File: src/rtl/gpio_hilo_unit.sv
// rtl/gpio_hilo_unit.sv - HI/LO registers, GPIO latch/debouncer and registered writeback select
module gpio_hilo_unit #(
    parameter int GPIO_WIDTH      = 8,
    parameter int DEBOUNCE_CYCLES = 4
) (
    input  logic                  clk,
    input  logic                  rst,
    input  logic                  enhilo_EX,
    input  logic [1:0]            regsel_EX,
    input  logic                  regwrite_EX,
    input  logic                  GPIO_OUT,
    input  logic                  GPIO_IN,
    input  logic [31:0]           alu_result_EX,
    input  logic [31:0]           alu_hi_EX,
    input  logic [31:0]           alu_lo_EX,
    input  logic [GPIO_WIDTH-1:0] gpio_pins_in,
    output logic [GPIO_WIDTH-1:0] gpio_pins_out,
    output logic [31:0]           writedata_WB,
    output logic                  regwrite_WB,
    output logic                  gpio_in_changed
);

    localparam int CNT_W = $clog2(DEBOUNCE_CYCLES) + 1;
    localparam logic [CNT_W-1:0] CNT_MAX = CNT_W'(DEBOUNCE_CYCLES - 1);

    logic [31:0]           hi_reg;
    logic [31:0]           lo_reg;
    logic [GPIO_WIDTH-1:0] sync1;
    logic [GPIO_WIDTH-1:0] sync2;
    logic [GPIO_WIDTH-1:0] deb;
    logic [CNT_W-1:0]      cnt;
    logic [31:0]           deb_ext;
    logic [31:0]           wb_next;

    always_ff @(posedge clk or posedge rst) begin
        if (rst) begin
            hi_reg <= '0;
            lo_reg <= '0;
        end else if (enhilo_EX) begin
            hi_reg <= alu_hi_EX;
            lo_reg <= alu_lo_EX;
        end
    end

    always_ff @(posedge clk or posedge rst) begin
        if (rst) begin
            gpio_pins_out <= '0;
        end else if (GPIO_OUT) begin
            gpio_pins_out <= alu_result_EX[GPIO_WIDTH-1:0];
        end
    end

    // Width-safe zero extension, also valid when GPIO_WIDTH is 32.
    always_comb begin
        deb_ext = '0;
        deb_ext[GPIO_WIDTH-1:0] = deb;
    end

    // Reads the pre-edge HI/LO, so a same-cycle mult is not forwarded.
    always_comb begin
        wb_next = alu_result_EX;
        if (regsel_EX == 2'b01) begin
            wb_next = GPIO_IN ? deb_ext : hi_reg;
        end else if (regsel_EX == 2'b10) begin
            wb_next = lo_reg;
        end
    end

    always_ff @(posedge clk or posedge rst) begin
        if (rst) begin
            writedata_WB <= '0;
            regwrite_WB  <= 1'b0;
        end else begin
            writedata_WB <= wb_next;
            regwrite_WB  <= regwrite_EX;
        end
    end

    always_ff @(posedge clk or posedge rst) begin
        if (rst) begin
            sync1 <= '0;
            sync2 <= '0;
        end else begin
            sync1 <= gpio_pins_in;
            sync2 <= sync1;
        end
    end

    // Any difference from the accepted value keeps counting, even if the pins move again.
    always_ff @(posedge clk or posedge rst) begin
        if (rst) begin
            deb             <= '0;
            cnt             <= '0;
            gpio_in_changed <= 1'b0;
        end else begin
            gpio_in_changed <= 1'b0;
            if (sync2 == deb) begin
                cnt <= '0;
            end else if (cnt < CNT_MAX) begin
                cnt <= cnt + 1'b1;
            end else begin
                deb             <= sync2;
                cnt             <= '0;
                gpio_in_changed <= 1'b1;
            end
        end
    end

endmodule

File: config.mk
export PLATFORM = ihp-sg13g2
export DESIGN_NAME = gpio_hilo_unit
export DESIGN_NICKNAME = d
export VERILOG_FILES = /design/src/rtl/gpio_hilo_unit.sv
export SDC_FILE = /design/constraint.sdc
export NUM_CORES = 1
export LEC_CHECK = 0
export ABC_AREA = 1
export BUFFER_PORTS_ARGS = -buffer_cell sg13g2_buf_4
export CAP_MARGIN = 25
export CORE_ASPECT_RATIO = 0.7
export CORE_MARGIN = 20
export CORE_UTILIZATION = 47
export CTS_BUF_LIST = sg13g2_buf_16
export DETAILED_ROUTE_END_ITERATION = 6
export PLACE_DENSITY = 0.77
export SLEW_MARGIN = 15
export SYNTH_ARGS = -nofsm -noshare
export SYNTH_HDL_FRONTEND = slang
export SYNTH_SLANG_ARGS = --single-unit
export TNS_END_PERCENT = 100
File: constraint.sdc
create_clock -name clk -period 3.3 [get_ports clk]
set_clock_uncertainty 0.05 [all_clocks]
set_input_delay 0.825 -clock clk [delete_from_list [all_inputs] [get_ports clk]]
set_output_delay 0.825 -clock clk [all_outputs]
set_load 0.03 [all_outputs]
==> results.json, run 1 <==
{
  "pin_count_of_the_biggest_net_entering_global_routing": 17,
  "clk_root_buffer_cell": "sg13g2_buf_16",
  "detailedPlacementHpwl_um": 16900,
  "power.switching_fraction": 0.173,
  "yosys.area.top_type_share": 0.665,
  "p_leak_nw": 508,
  "synth_xor_area_frac": 0.0119,
  "antennaDiodeCount": 0,
  "detail_route.drc_violations": 0,
  "setup.worst_path.end_class": "register",
  "dp_slack_ns": 1.24,
  "hp-start": "sync1[7]",
  "power_density_nw_per_um2": 396,
  "place_area_um2": 12200,
  "path_class": "input port to register",
  "grt-ovfl-total": 0,
  "fin_ws_ns": 1.50,
  "boundaryPins": 154,
  "grt_util_all_layers": 0.0846,
  "critPathLaunch": "regsel_EX[0]",
  "rsz_0062_raised_after_global_routing": "no",
  "post_drt_wl_per_cell_um": 27.8,
  "timing.critical_path.from_type": "input port",
  "floorplan.initialDensity": 0.484,
  "ys_dominant_reg_cell": "sg13g2_dfrbpq_1",
  "setup_viol": 0,
  "synthDistinctLibCells": 15,
  "synth_comb_area_leader": "compound AO/OA/AOI/OAI gates",
  "worst_hold_path.endpoint": "sync2[7]",
  "ys_top_cells_by_area": "sg13g2_dfrbpq_1 66%, sg13g2_o21ai_1 12%, sg13g2_nand2_1 6.3%",
  "antenna_found_initial": 0,
  "cts_tree": "built",
  "required_ns": 3.40,
  "synth_compound_area_frac": 0.157,
  "route.detailed.vias_per_inst": 5.62,
  "areaGrowthSynthToFinish_pct": 48.1,
  "power.internal_mw": 4.72,
  "die-width_um": 212,
  "failed_checks": "max-fanout violations",
  "net_sw_power_uw": 989,
  "finalCriticalPeriod_ns": 1.80,
  "design.core.area_um2": 20100,
  "power.share.sequential": 0.426,
  "via_count": 4308,
  "post-synth-top-area-cell": "sg13g2_dfrbpq_1",
  "worst_hold_path.num_cells": 0,
  "tritoncts_num_sinks": 132,
  "crit-reg2reg-capture": "deb[7]",
  "post_route_setup_tns_ns": 0,
  "worst_ep_arrival_time_ns": 1.90,
  "tightestPinTransition_ns": 0.238,
  "final_core_utilization": 0.718,
  "drt_pre_antenna_iters": 4,
  "total_wire_length_um": 21300,
  "yosys-top-cells-count": "132 x sg13g2_dfrbpq_1, 128 x sg13g2_o21ai_1, 85 x sg13g2_nand2_1",
  "worst_path_max_delay_cell": "sg13g2_buf_1",
  "postLayoutCellArea_um2": 14400,
  "drt-initial-drc-count": 222,
  "netlist_instances": 526,
  "place_congestion": 0.536,
  "hold_slack_ns": 0.139,
  "clock_tree.buffer_depth": 3,
  "timing.critical_path.cells": "buf_4, inv_2, nand2_2, inv_2, buf_1, buf_1, buf_1, a21oi_1, o21ai_1, o21ai_1",
  "chipHeight_um": 160,
  "synth_seq_cells": 132,
  "finish.net_count": 876,
  "cts_buffers": 49,
  "maxCapViolations": 0,
  "type_of_the_worst_min_delay_path": "register to register",
  "core.rowCount": 31,
  "seq_area_frac_synth": 0.665,
  "final.period_utilization": 0.546,
  "synth-warning-count": 1,
  "clk-insertion-delay-late_ns": 0.28,
  "ctsHoldBuffers": 0,
  "worstRegToRegCells": 8,
  "status": "finished, violations left",
  "first_global_vias": 4543,
  "well_tap_count": 0,
  "io_buffers": 153,
  "power.share.clock": 0.498,
  "flip_flop_and_latch_area_um2": 6470,
  "multiInputGateArea_um2": 2640,
  "cts_max_level": 5,
  "cp_common_cell": "sg13g2_buf_1",
  "slew-limit-headroom": 0.905,
  "netlist_area_um2": 9730,
  "multiplexer_share_of_the_synthesized_area": 0.0149,
  "timing_max_transition_violations_final": 0,
  "drv_fanout": 1,
  "synth.avg_cell_area_um2": 18.5,
  "power.ir.vdd_worst_v": 0.00589,
  "critPathMaxFanout": 8,
  "final_antenna_net_count": 0,
  "synth_simple_gate_area_share": 0.0880,
  "post_cts.repair.setup_buffers": 0,
  "fmax_mhz": 555,
  "global_route_wire_length_before_repair_um": 32500,
  "p_comb_frac": 0.077,
  "post-synth-top-count-cell": "sg13g2_dfrbpq_1",
  "drive_gt1_frac": 0.279,
  "die_area_um2": 34000,
  "synthesis.nets": 638,
  "cts_repair_resize_count": 0,
  "max_stage_delay_ns": 0.21,
  "finalHoldViolations": 0,
  "clk_pin_slew_worst_paths_ns": 0.02,
  "fillers": 850,
  "worstReg2RegStart": "deb[1]",
  "rrSetupSlack_ns": 2.29
}
## routing by layer
metal	GRT usage	routed length (um)	part of all wire
Metal5	0	0	0
Metal4	0	243	0.011
Metal3	0.135	9530	0.45
Metal2	0.211	11500	0.54
## area by class of cell
cell class | instances | share of cell area
clock buffer | 49 | 0.154
sequential | 132 | 0.449
clock inverter | 4 | 0.00151
timing repair buffer | 214 | 0.185
multi-input combinational | 296 | 0.183
inverter | 71 | 0.0273
## critical path, delay by kind of cell
family / cells / cell delay (ns)
AOI/OAI and AO/OA: 3 / 0.27
buffers and inverters: 6 / 0.72
and+or+nand+nor: 1 / 0.11
## stage by stage
step	power [mW]	cells
after floorplan	2.66	526
after global placement	2.87	713
after detailed placement	2.88	713
after CTS	5.73	766
after global routing	5.86	766
final	5.71	766
## kinds of logic after synthesis
group                     Yosys count
AOI/OAI and AO/OA                 168
xor gates and xnor gates            8
buffers and inverters              98
DFF                               132
muxes                               8
and+or+nand+nor                   112
## how the worst max path moves through the flow
stage	endpoint	slack, ns
global route	writedata_WB[25]	1.44
detailed placement	writedata_WB[27]	1.24
CTS	writedata_WB[25]	1.54
global placement	writedata_WB[19]	1.33
finish	writedata_WB[25]	1.50
floorplan	cnt[0]	1.06
## power groups by stage
stage | Clock [mW] | Sequential [mW] | Combinational (mW)
after floorplan | 0 | 2.48 | 0.181
after global placement | 0 | 2.44 | 0.425
after detailed placement | 0 | 2.44 | 0.437
after CTS | 2.86 | 2.43 | 0.442
after global routing | 2.94 | 2.45 | 0.479
final | 2.84 | 2.43 | 0.439
## cells in the final DEF, fill, tap and decap left out
master,count
sg13g2_o21ai_1,128
sg13g2_inv_2,4
sg13g2_buf_1,61
sg13g2_nand2_1,85
sg13g2_buf_16,49
sg13g2_nor2_2,3
sg13g2_dfrbpq_1,132
sg13g2_mux2_1,8
sg13g2_nand3_1,8
sg13g2_nand2_2,5
sg13g2_inv_1,71
sg13g2_xnor2_1,8
sg13g2_buf_4,153
sg13g2_a21oi_1,40
sg13g2_nor2_1,11
Power figures use the tool's default switching activity.
==> run 2, diff against run 1 <==
Settings changed: ABC_AREA 1 to 0, CORE_UTILIZATION 47 to 53, PLACE_DENSITY 0.77 to 0.82.
Clock period 3.3 ns to 1.7 ns, I/O delays scaled along.
==> results.json, run 2 <==
{
  "status": "finished, violations left",
  "failed_checks": "max-fanout violations",
  "drive_gt1_frac": 0.309,
  "via_count": 4007,
  "setup.worst_path.end_class": "register",
  "seq_area_frac_synth": 0.636,
  "p_leak_nw": 385,
  "netlist_instances": 445,
  "synth_seq_cells": 132,
  "post_cts.repair.setup_buffers": 0,
  "first_global_vias": 4435,
  "yosys.area.top_type_share": 0.636,
  "finalCriticalPeriod_ns": 1.12,
  "worst_ep_arrival_time_ns": 1.22,
  "clk_pin_slew_worst_paths_ns": 0.02,
  "finish.net_count": 796,
  "drt-initial-drc-count": 161,
  "post-synth-top-count-cell": "sg13g2_dfrbpq_1",
  "synth-warning-count": 1,
  "fmax_mhz": 896,
  "final_antenna_net_count": 0,
  "fillers": 550,
  "drv_fanout": 1,
  "synthesis.nets": 557,
  "io_buffers": 153,
  "timing_max_transition_violations_final": 0,
  "post-synth-top-area-cell": "sg13g2_dfrbpq_1",
  "tritoncts_num_sinks": 132,
  "finalHoldViolations": 0,
  "power.share.sequential": 0.421,
  "power_density_nw_per_um2": 761,
  "place_congestion": 0.563,
  "power.internal_mw": 9.36,
  "cts_buffers": 49,
  "clock_tree.buffer_depth": 3,
  "cts_tree": "built",
  "post_drt_wl_per_cell_um": 31.9,
  "boundaryPins": 154,
  "well_tap_count": 0,
  "rsz_0062_raised_after_global_routing": "no",
  "net_sw_power_mw": 1.96,
  "clk-insertion-delay-late_ns": 0.28,
  "ctsHoldBuffers": 0,
  "areaGrowthSynthToFinish_pct": 46.3,
  "final.period_utilization": 0.657,
  "post_route_setup_tns_ns": 0,
  "layout_common_cells": "153 x sg13g2_buf_4, 132 x sg13g2_dfrbpq_1, 92 x sg13g2_mux2_1, 59 x sg13g2_buf_1, 49 x sg13g2_buf_16",
  "clk_root_buffer_cell": "sg13g2_buf_16",
  "path_class": "input port to register",
  "die-width_um": 206,
  "core.rowCount": 29,
  "floorplan.initialDensity": 0.562,
  "synth.avg_cell_area_um2": 22.9,
  "power.ir.vdd_worst_v": 0.00998,
  "final_core_utilization": 0.822,
  "netlist_area_um2": 10200,
  "p_comb_frac": 0.091,
  "grt-ovfl-total": 0,
  "layout_commonest_cell": "sg13g2_buf_4",
  "maxCapViolations": 0,
  "ys_top_cells_by_area": "sg13g2_dfrbpq_1 64%, sg13g2_mux2_1 16%, sg13g2_o21ai_1 3.3%",
  "cts_max_level": 5,
  "route.detailed.vias_per_inst": 5.84,
  "type_of_the_worst_min_delay_path": "register to register",
  "die_area_um2": 32100,
  "antennaDiodeCount": 0,
  "power.share.clock": 0.488,
  "ys_dominant_reg_cell": "sg13g2_dfrbpq_1",
  "tightestPinTransition_ns": 0.245,
  "antenna_found_initial": 0,
  "timing.critical_path.from_type": "input port",
  "design.core.area_um2": 18100,
  "setup_viol": 0,
  "detail_route.drc_violations": 0,
  "total_wire_length_um": 21900,
  "drt_pre_antenna_iters": 4,
  "cts_repair_resize_count": 0,
  "chipHeight_um": 156,
  "detailedPlacementHpwl_um": 16300,
  "power.switching_fraction": 0.173,
  "yosys-top-cells-count": "132 x sg13g2_dfrbpq_1, 92 x sg13g2_mux2_1, 37 x sg13g2_o21ai_1",
  "slew-limit-headroom": 0.902,
  "critPathMaxFanout": 7,
  "synthDistinctLibCells": 22,
  "required_ns": 1.80,
  "grt_util_all_layers": 0.0934,
  "global_route_wire_length_before_repair_um": 33200,
  "pin_count_of_the_biggest_net_entering_global_routing": 17
}
run 2: cell count changes in the layout (fill, tap and decap cells not counted), moves of 4 or more:
cell             before  now
sg13g2_o21ai_1      128   37
sg13g2_mux2_1         8   92
sg13g2_nand2_1       85   15
sg13g2_inv_1         71   12
sg13g2_nand2b_1       0   29
sg13g2_nor2b_1        0   23
sg13g2_nor2_1        11   32
sg13g2_a21oi_1       40   21
sg13g2_a221oi_1       0    8
sg13g2_nand3_1        8    0
sg13g2_xor2_1         0    8
sg13g2_xnor2_1        8    1
sg13g2_nand2_2        5    0
sg13g2_inv_2          4    0
run 2: worst paths after layout:
check	from	to	slack, ns	cells past startpoint
setup / recovery	regsel_EX[0]	writedata_WB[17]	0.58	6
hold / removal	sync1[7]	sync2[7]	0.14	0
setup reg to reg	deb[3]	deb[2]	0.63	4
hold reg to reg	sync1[7]	sync2[7]	0.14	0
max in group asynchronous	rst	lo_reg[5]	0.75	4
min in group asynchronous	rst	hi_reg[12]	0.40	3
run 2: per-stage QoR:
step | setup WS (ns) | power (mW) | area [um^2] | instances | hold slack (ns)
2_1_floorplan | 0.443 | 5.34 | 10200 | 445 | 0.134
3_3_place_gp | 0.418 | 5.77 | 12600 | 633 | 0.134
3_5_place_dp | 0.371 | 5.80 | 12600 | 633 | 0.134
4_1_cts | 0.611 | 11.4 | 14900 | 686 | 0.139
5_1_grt | 0.565 | 11.6 | 14900 | 686 | 0.140
6_report | 0.584 | 11.3 | 14900 | 686 | 0.139
run 2: logic make-up after synthesis:
kind of cell | count (synthesis) | share of synthesized area
AOI/OAI and AO/OA | 70 | 0.0678
xor gates and xnor gates | 9 | 0.0128
buffers and inverters | 37 | 0.0303
DFF | 132 | 0.636
muxes | 93 | 0.166
and+or+nand+nor | 104 | 0.0872
run 2: power by group through the flow:
stage / logic (mW) / registers [mW] / clock network (mW)
after floorplan: 0.504 / 4.84 / 0
after global placement: 0.997 / 4.77 / 0
after detailed placement: 1.02 / 4.78 / 0
after CTS: 1.04 / 4.77 / 5.54
after global routing: 1.11 / 4.80 / 5.69
final: 1.03 / 4.77 / 5.52
run 2: area by class of cell:
| type | count | area [um^2] | area share |
|---|---|---|---|
| multi-input combinational | 276 | 3400 | 0.228 |
| clock inverter | 4 | 21.8 | 0.00146 |
| clock buffer | 49 | 2220 | 0.149 |
| inverter | 9 | 54.4 | 0.00366 |
| timing repair buffer | 216 | 2710 | 0.182 |
| sequential | 132 | 6470 | 0.435 |
run 2: worst max-delay path: stages:
cell and delay (ns):
sg13g2_buf_4 0.09, sg13g2_buf_1 0.17, sg13g2_buf_1 0.18, sg13g2_mux2_1 0.20, sg13g2_nor2_1 0.09, sg13g2_a21oi_1 0.05
run 2: per-layer routing:
metal / wire length (um) / vias up / global-route usage / share of wire
Metal2: 11900 / 1833 / 0.236 / 0.54
Metal5: 0 / - / 0 / 0
Metal1: - / 2129 / - / -
Metal3: 9840 / 45 / 0.148 / 0.45
Metal4: 201 / 0 / 0.000567 / 0.0092
==> run 3, diff against run 2 <==
Settings changed: CORE_UTILIZATION 53 to 48, PLACE_DENSITY 0.82 to 0.78.
Clock period 1.7 ns to 1 ns, I/O delays scaled along.
==> results.json, run 3 (synthesized netlist as in run 2, its figures left out) <==
{
  "route.detailed.vias_per_inst": 5.85,
  "drt_pre_antenna_iters": 4,
  "tightestPinTransition_ns": 0.204,
  "use_metal2": 0.219,
  "flip_flop_and_latch_area_um2": 6480,
  "status": "finished, violations left",
  "required_ns": 1.11,
  "postLayoutCellArea_um2": 15600,
  "detailedPlacementHpwl_um": 16800,
  "rsz_0062_raised_after_global_routing": "yes",
  "setup.worst_path.end_class": "register",
  "timing_max_transition_violations_final": 0,
  "cts_tree": "built",
  "core.rowCount": 31,
  "final.period_utilization": 1.05,
  "die_area_um2": 34600,
  "boundaryPins": 154,
  "place_area_um2": 13200,
  "die-width_um": 214,
  "max_stage_delay_ns": 0.22,
  "clk-insertion-delay-late_ns": 0.29,
  "setup_viol": 6,
  "layout_commonest_cell": "sg13g2_buf_4",
  "drt-initial-drc-count": 159,
  "place_congestion": 0.529,
  "fmax_mhz": 950,
  "fin_ws_ns": -0.0530,
  "antennaDiodeCount": 0,
  "areaGrowthSynthToFinish_pct": 53.4,
  "clk_pin_slew_worst_paths_ns": 0.02,
  "cts_max_level": 5,
  "multiInputGateArea_um2": 3400,
  "drive_gt1_frac": 0.360,
  "dp_slack_ns": -0.0437,
  "pin_count_of_the_biggest_net_entering_global_routing": 17,
  "worst_hold_path.endpoint": "lo_reg[5]",
  "tritoncts_num_sinks": 132,
  "antenna_found_initial": 0,
  "global_route.usage.metal4": 0,
  "timing.critical_path.from_type": "register",
  "slew-limit-headroom": 0.919,
  "design.core.area_um2": 20400,
  "worst_path_max_delay_cell": "sg13g2_nor4_2",
  "drv_fanout": 1,
  "fillers": 716,
  "detail_route.drc_violations": 0,
  "chipHeight_um": 162,
  "type_of_the_worst_min_delay_path": "input port to register",
  "hp-start": "alu_lo_EX[5]",
  "failed_checks": "max-fanout violations, negative setup slack",
  "layout_common_cells": "158 x sg13g2_buf_4, 126 x sg13g2_dfrbpq_1, 92 x sg13g2_mux2_1, 51 x sg13g2_buf_16, 41 x sg13g2_buf_1",
  "clk_root_buffer_cell": "sg13g2_buf_16",
  "floorplan.initialDensity": 0.500,
  "grt_util_all_layers": 0.0886,
  "finalCriticalPeriod_ns": 1.05,
  "grt-ovfl-total": 0,
  "first_global_vias": 4586,
  "worstRegToRegCells": 4,
  "finalHoldViolations": 0,
  "use_metal3": 0.144,
  "p_leak_nw": 491,
  "via_count": 4190,
  "power.ir.vdd_worst_v": 0.0204,
  "io_buffers": 153,
  "rrSetupSlack_ns": -0.05,
  "cts_buffers": 49,
  "worst_hold_path.num_cells": 3,
  "crit-reg2reg-capture": "deb[4]",
  "worst_ep_arrival_time_ns": 1.16,
  "worstReg2RegStart": "sync2[4]",
  "post_drt_wl_per_cell_um": 31.9,
  "clock_tree.buffer_depth": 3,
  "well_tap_count": 0,
  "global_route.peak_usage_layer": "Metal2",
  "total_wire_length_um": 22800,
  "global_route_wire_length_before_repair_um": 34100,
  "path_class": "register to register",
  "final_core_utilization": 0.766,
  "finish.net_count": 826,
  "power_density_nw_per_um2": 1250,
  "maxCapViolations": 0,
  "post_route_setup_tns_ns": -0.257,
  "critPathMaxFanout": 6,
  "final_antenna_net_count": 0,
  "timing.critical_path.cells": "xor2_1, nor4_2, a21oi_2, mux2_1"
}
## run 3: repair_timing
action / CTS / global route
hold endpoints to repair: 9 / 0
resized for setup: 0 / 7
setup buffers: 4 / 3
pin swaps: 4 / 4
endpoints found under the setup margin: 5 / 8
hold buffers: 9 / 0
## run 3: area by class of cell
| type | instances | area share |
|---|---|---|
| clock buffer | 49 | 0.142 |
| clock inverter | 4 | 0.00140 |
| inverter | 9 | 0.00395 |
| multi-input combinational | 276 | 0.218 |
| sequential | 132 | 0.415 |
| timing repair buffer | 246 | 0.219 |
## run 3: routing by layer
metal | up-vias | part of all wire | routed length [um]
Metal1 | 2176 | - | -
Metal2 | 1939 | 0.53 | 12100
Metal3 | 75 | 0.46 | 10400
Metal4 | 0 | 0.014 | 311
Metal5 | - | 0 | 0
## run 3: where the power goes
group	switching (mW)	internal (mW)
Clock	2.34	7.09
Sequential	0.232	7.85
Combinational	0.861	1.13
## run 3: critical path, delay by kind of cell (launching register included)
family | cells | cell delay (ns)
simple gates | 1 | 0.22
compound gates | 1 | 0.20
flops | 1 | 0.18
mux | 1 | 0.18
xor+xnor | 1 | 0.11
## run 3: worst max path at each step
| stage | startpoint | endpoint | slack [ns] | cells after the start |
|---|---|---|---|---|
| after global routing | sync2[4] | deb[4] | -0.10 | 4 |
| after CTS | sync2[5] | deb[4] | -0.03 | 4 |
| after global placement | regsel_EX[0] | writedata_WB[17] | -0.02 | 6 |
| after floorplan | regsel_EX[0] | writedata_WB[24] | 0.06 | 5 |
| final | sync2[4] | deb[4] | -0.05 | 4 |
| after detailed placement | regsel_EX[0] | writedata_WB[4] | -0.04 | 5 |
## run 3: per-stage QoR
stage | power [mW] | cells | hold WS [ns]
after floorplan | 9.08 | 445 | 0.134
after global placement | 9.97 | 649 | 0.135
after detailed placement | 10.0 | 649 | 0.134
after CTS | 19.6 | 715 | 0.0616
after global routing | 20.0 | 716 | 0.0491
final | 19.5 | 716 | 0.0818
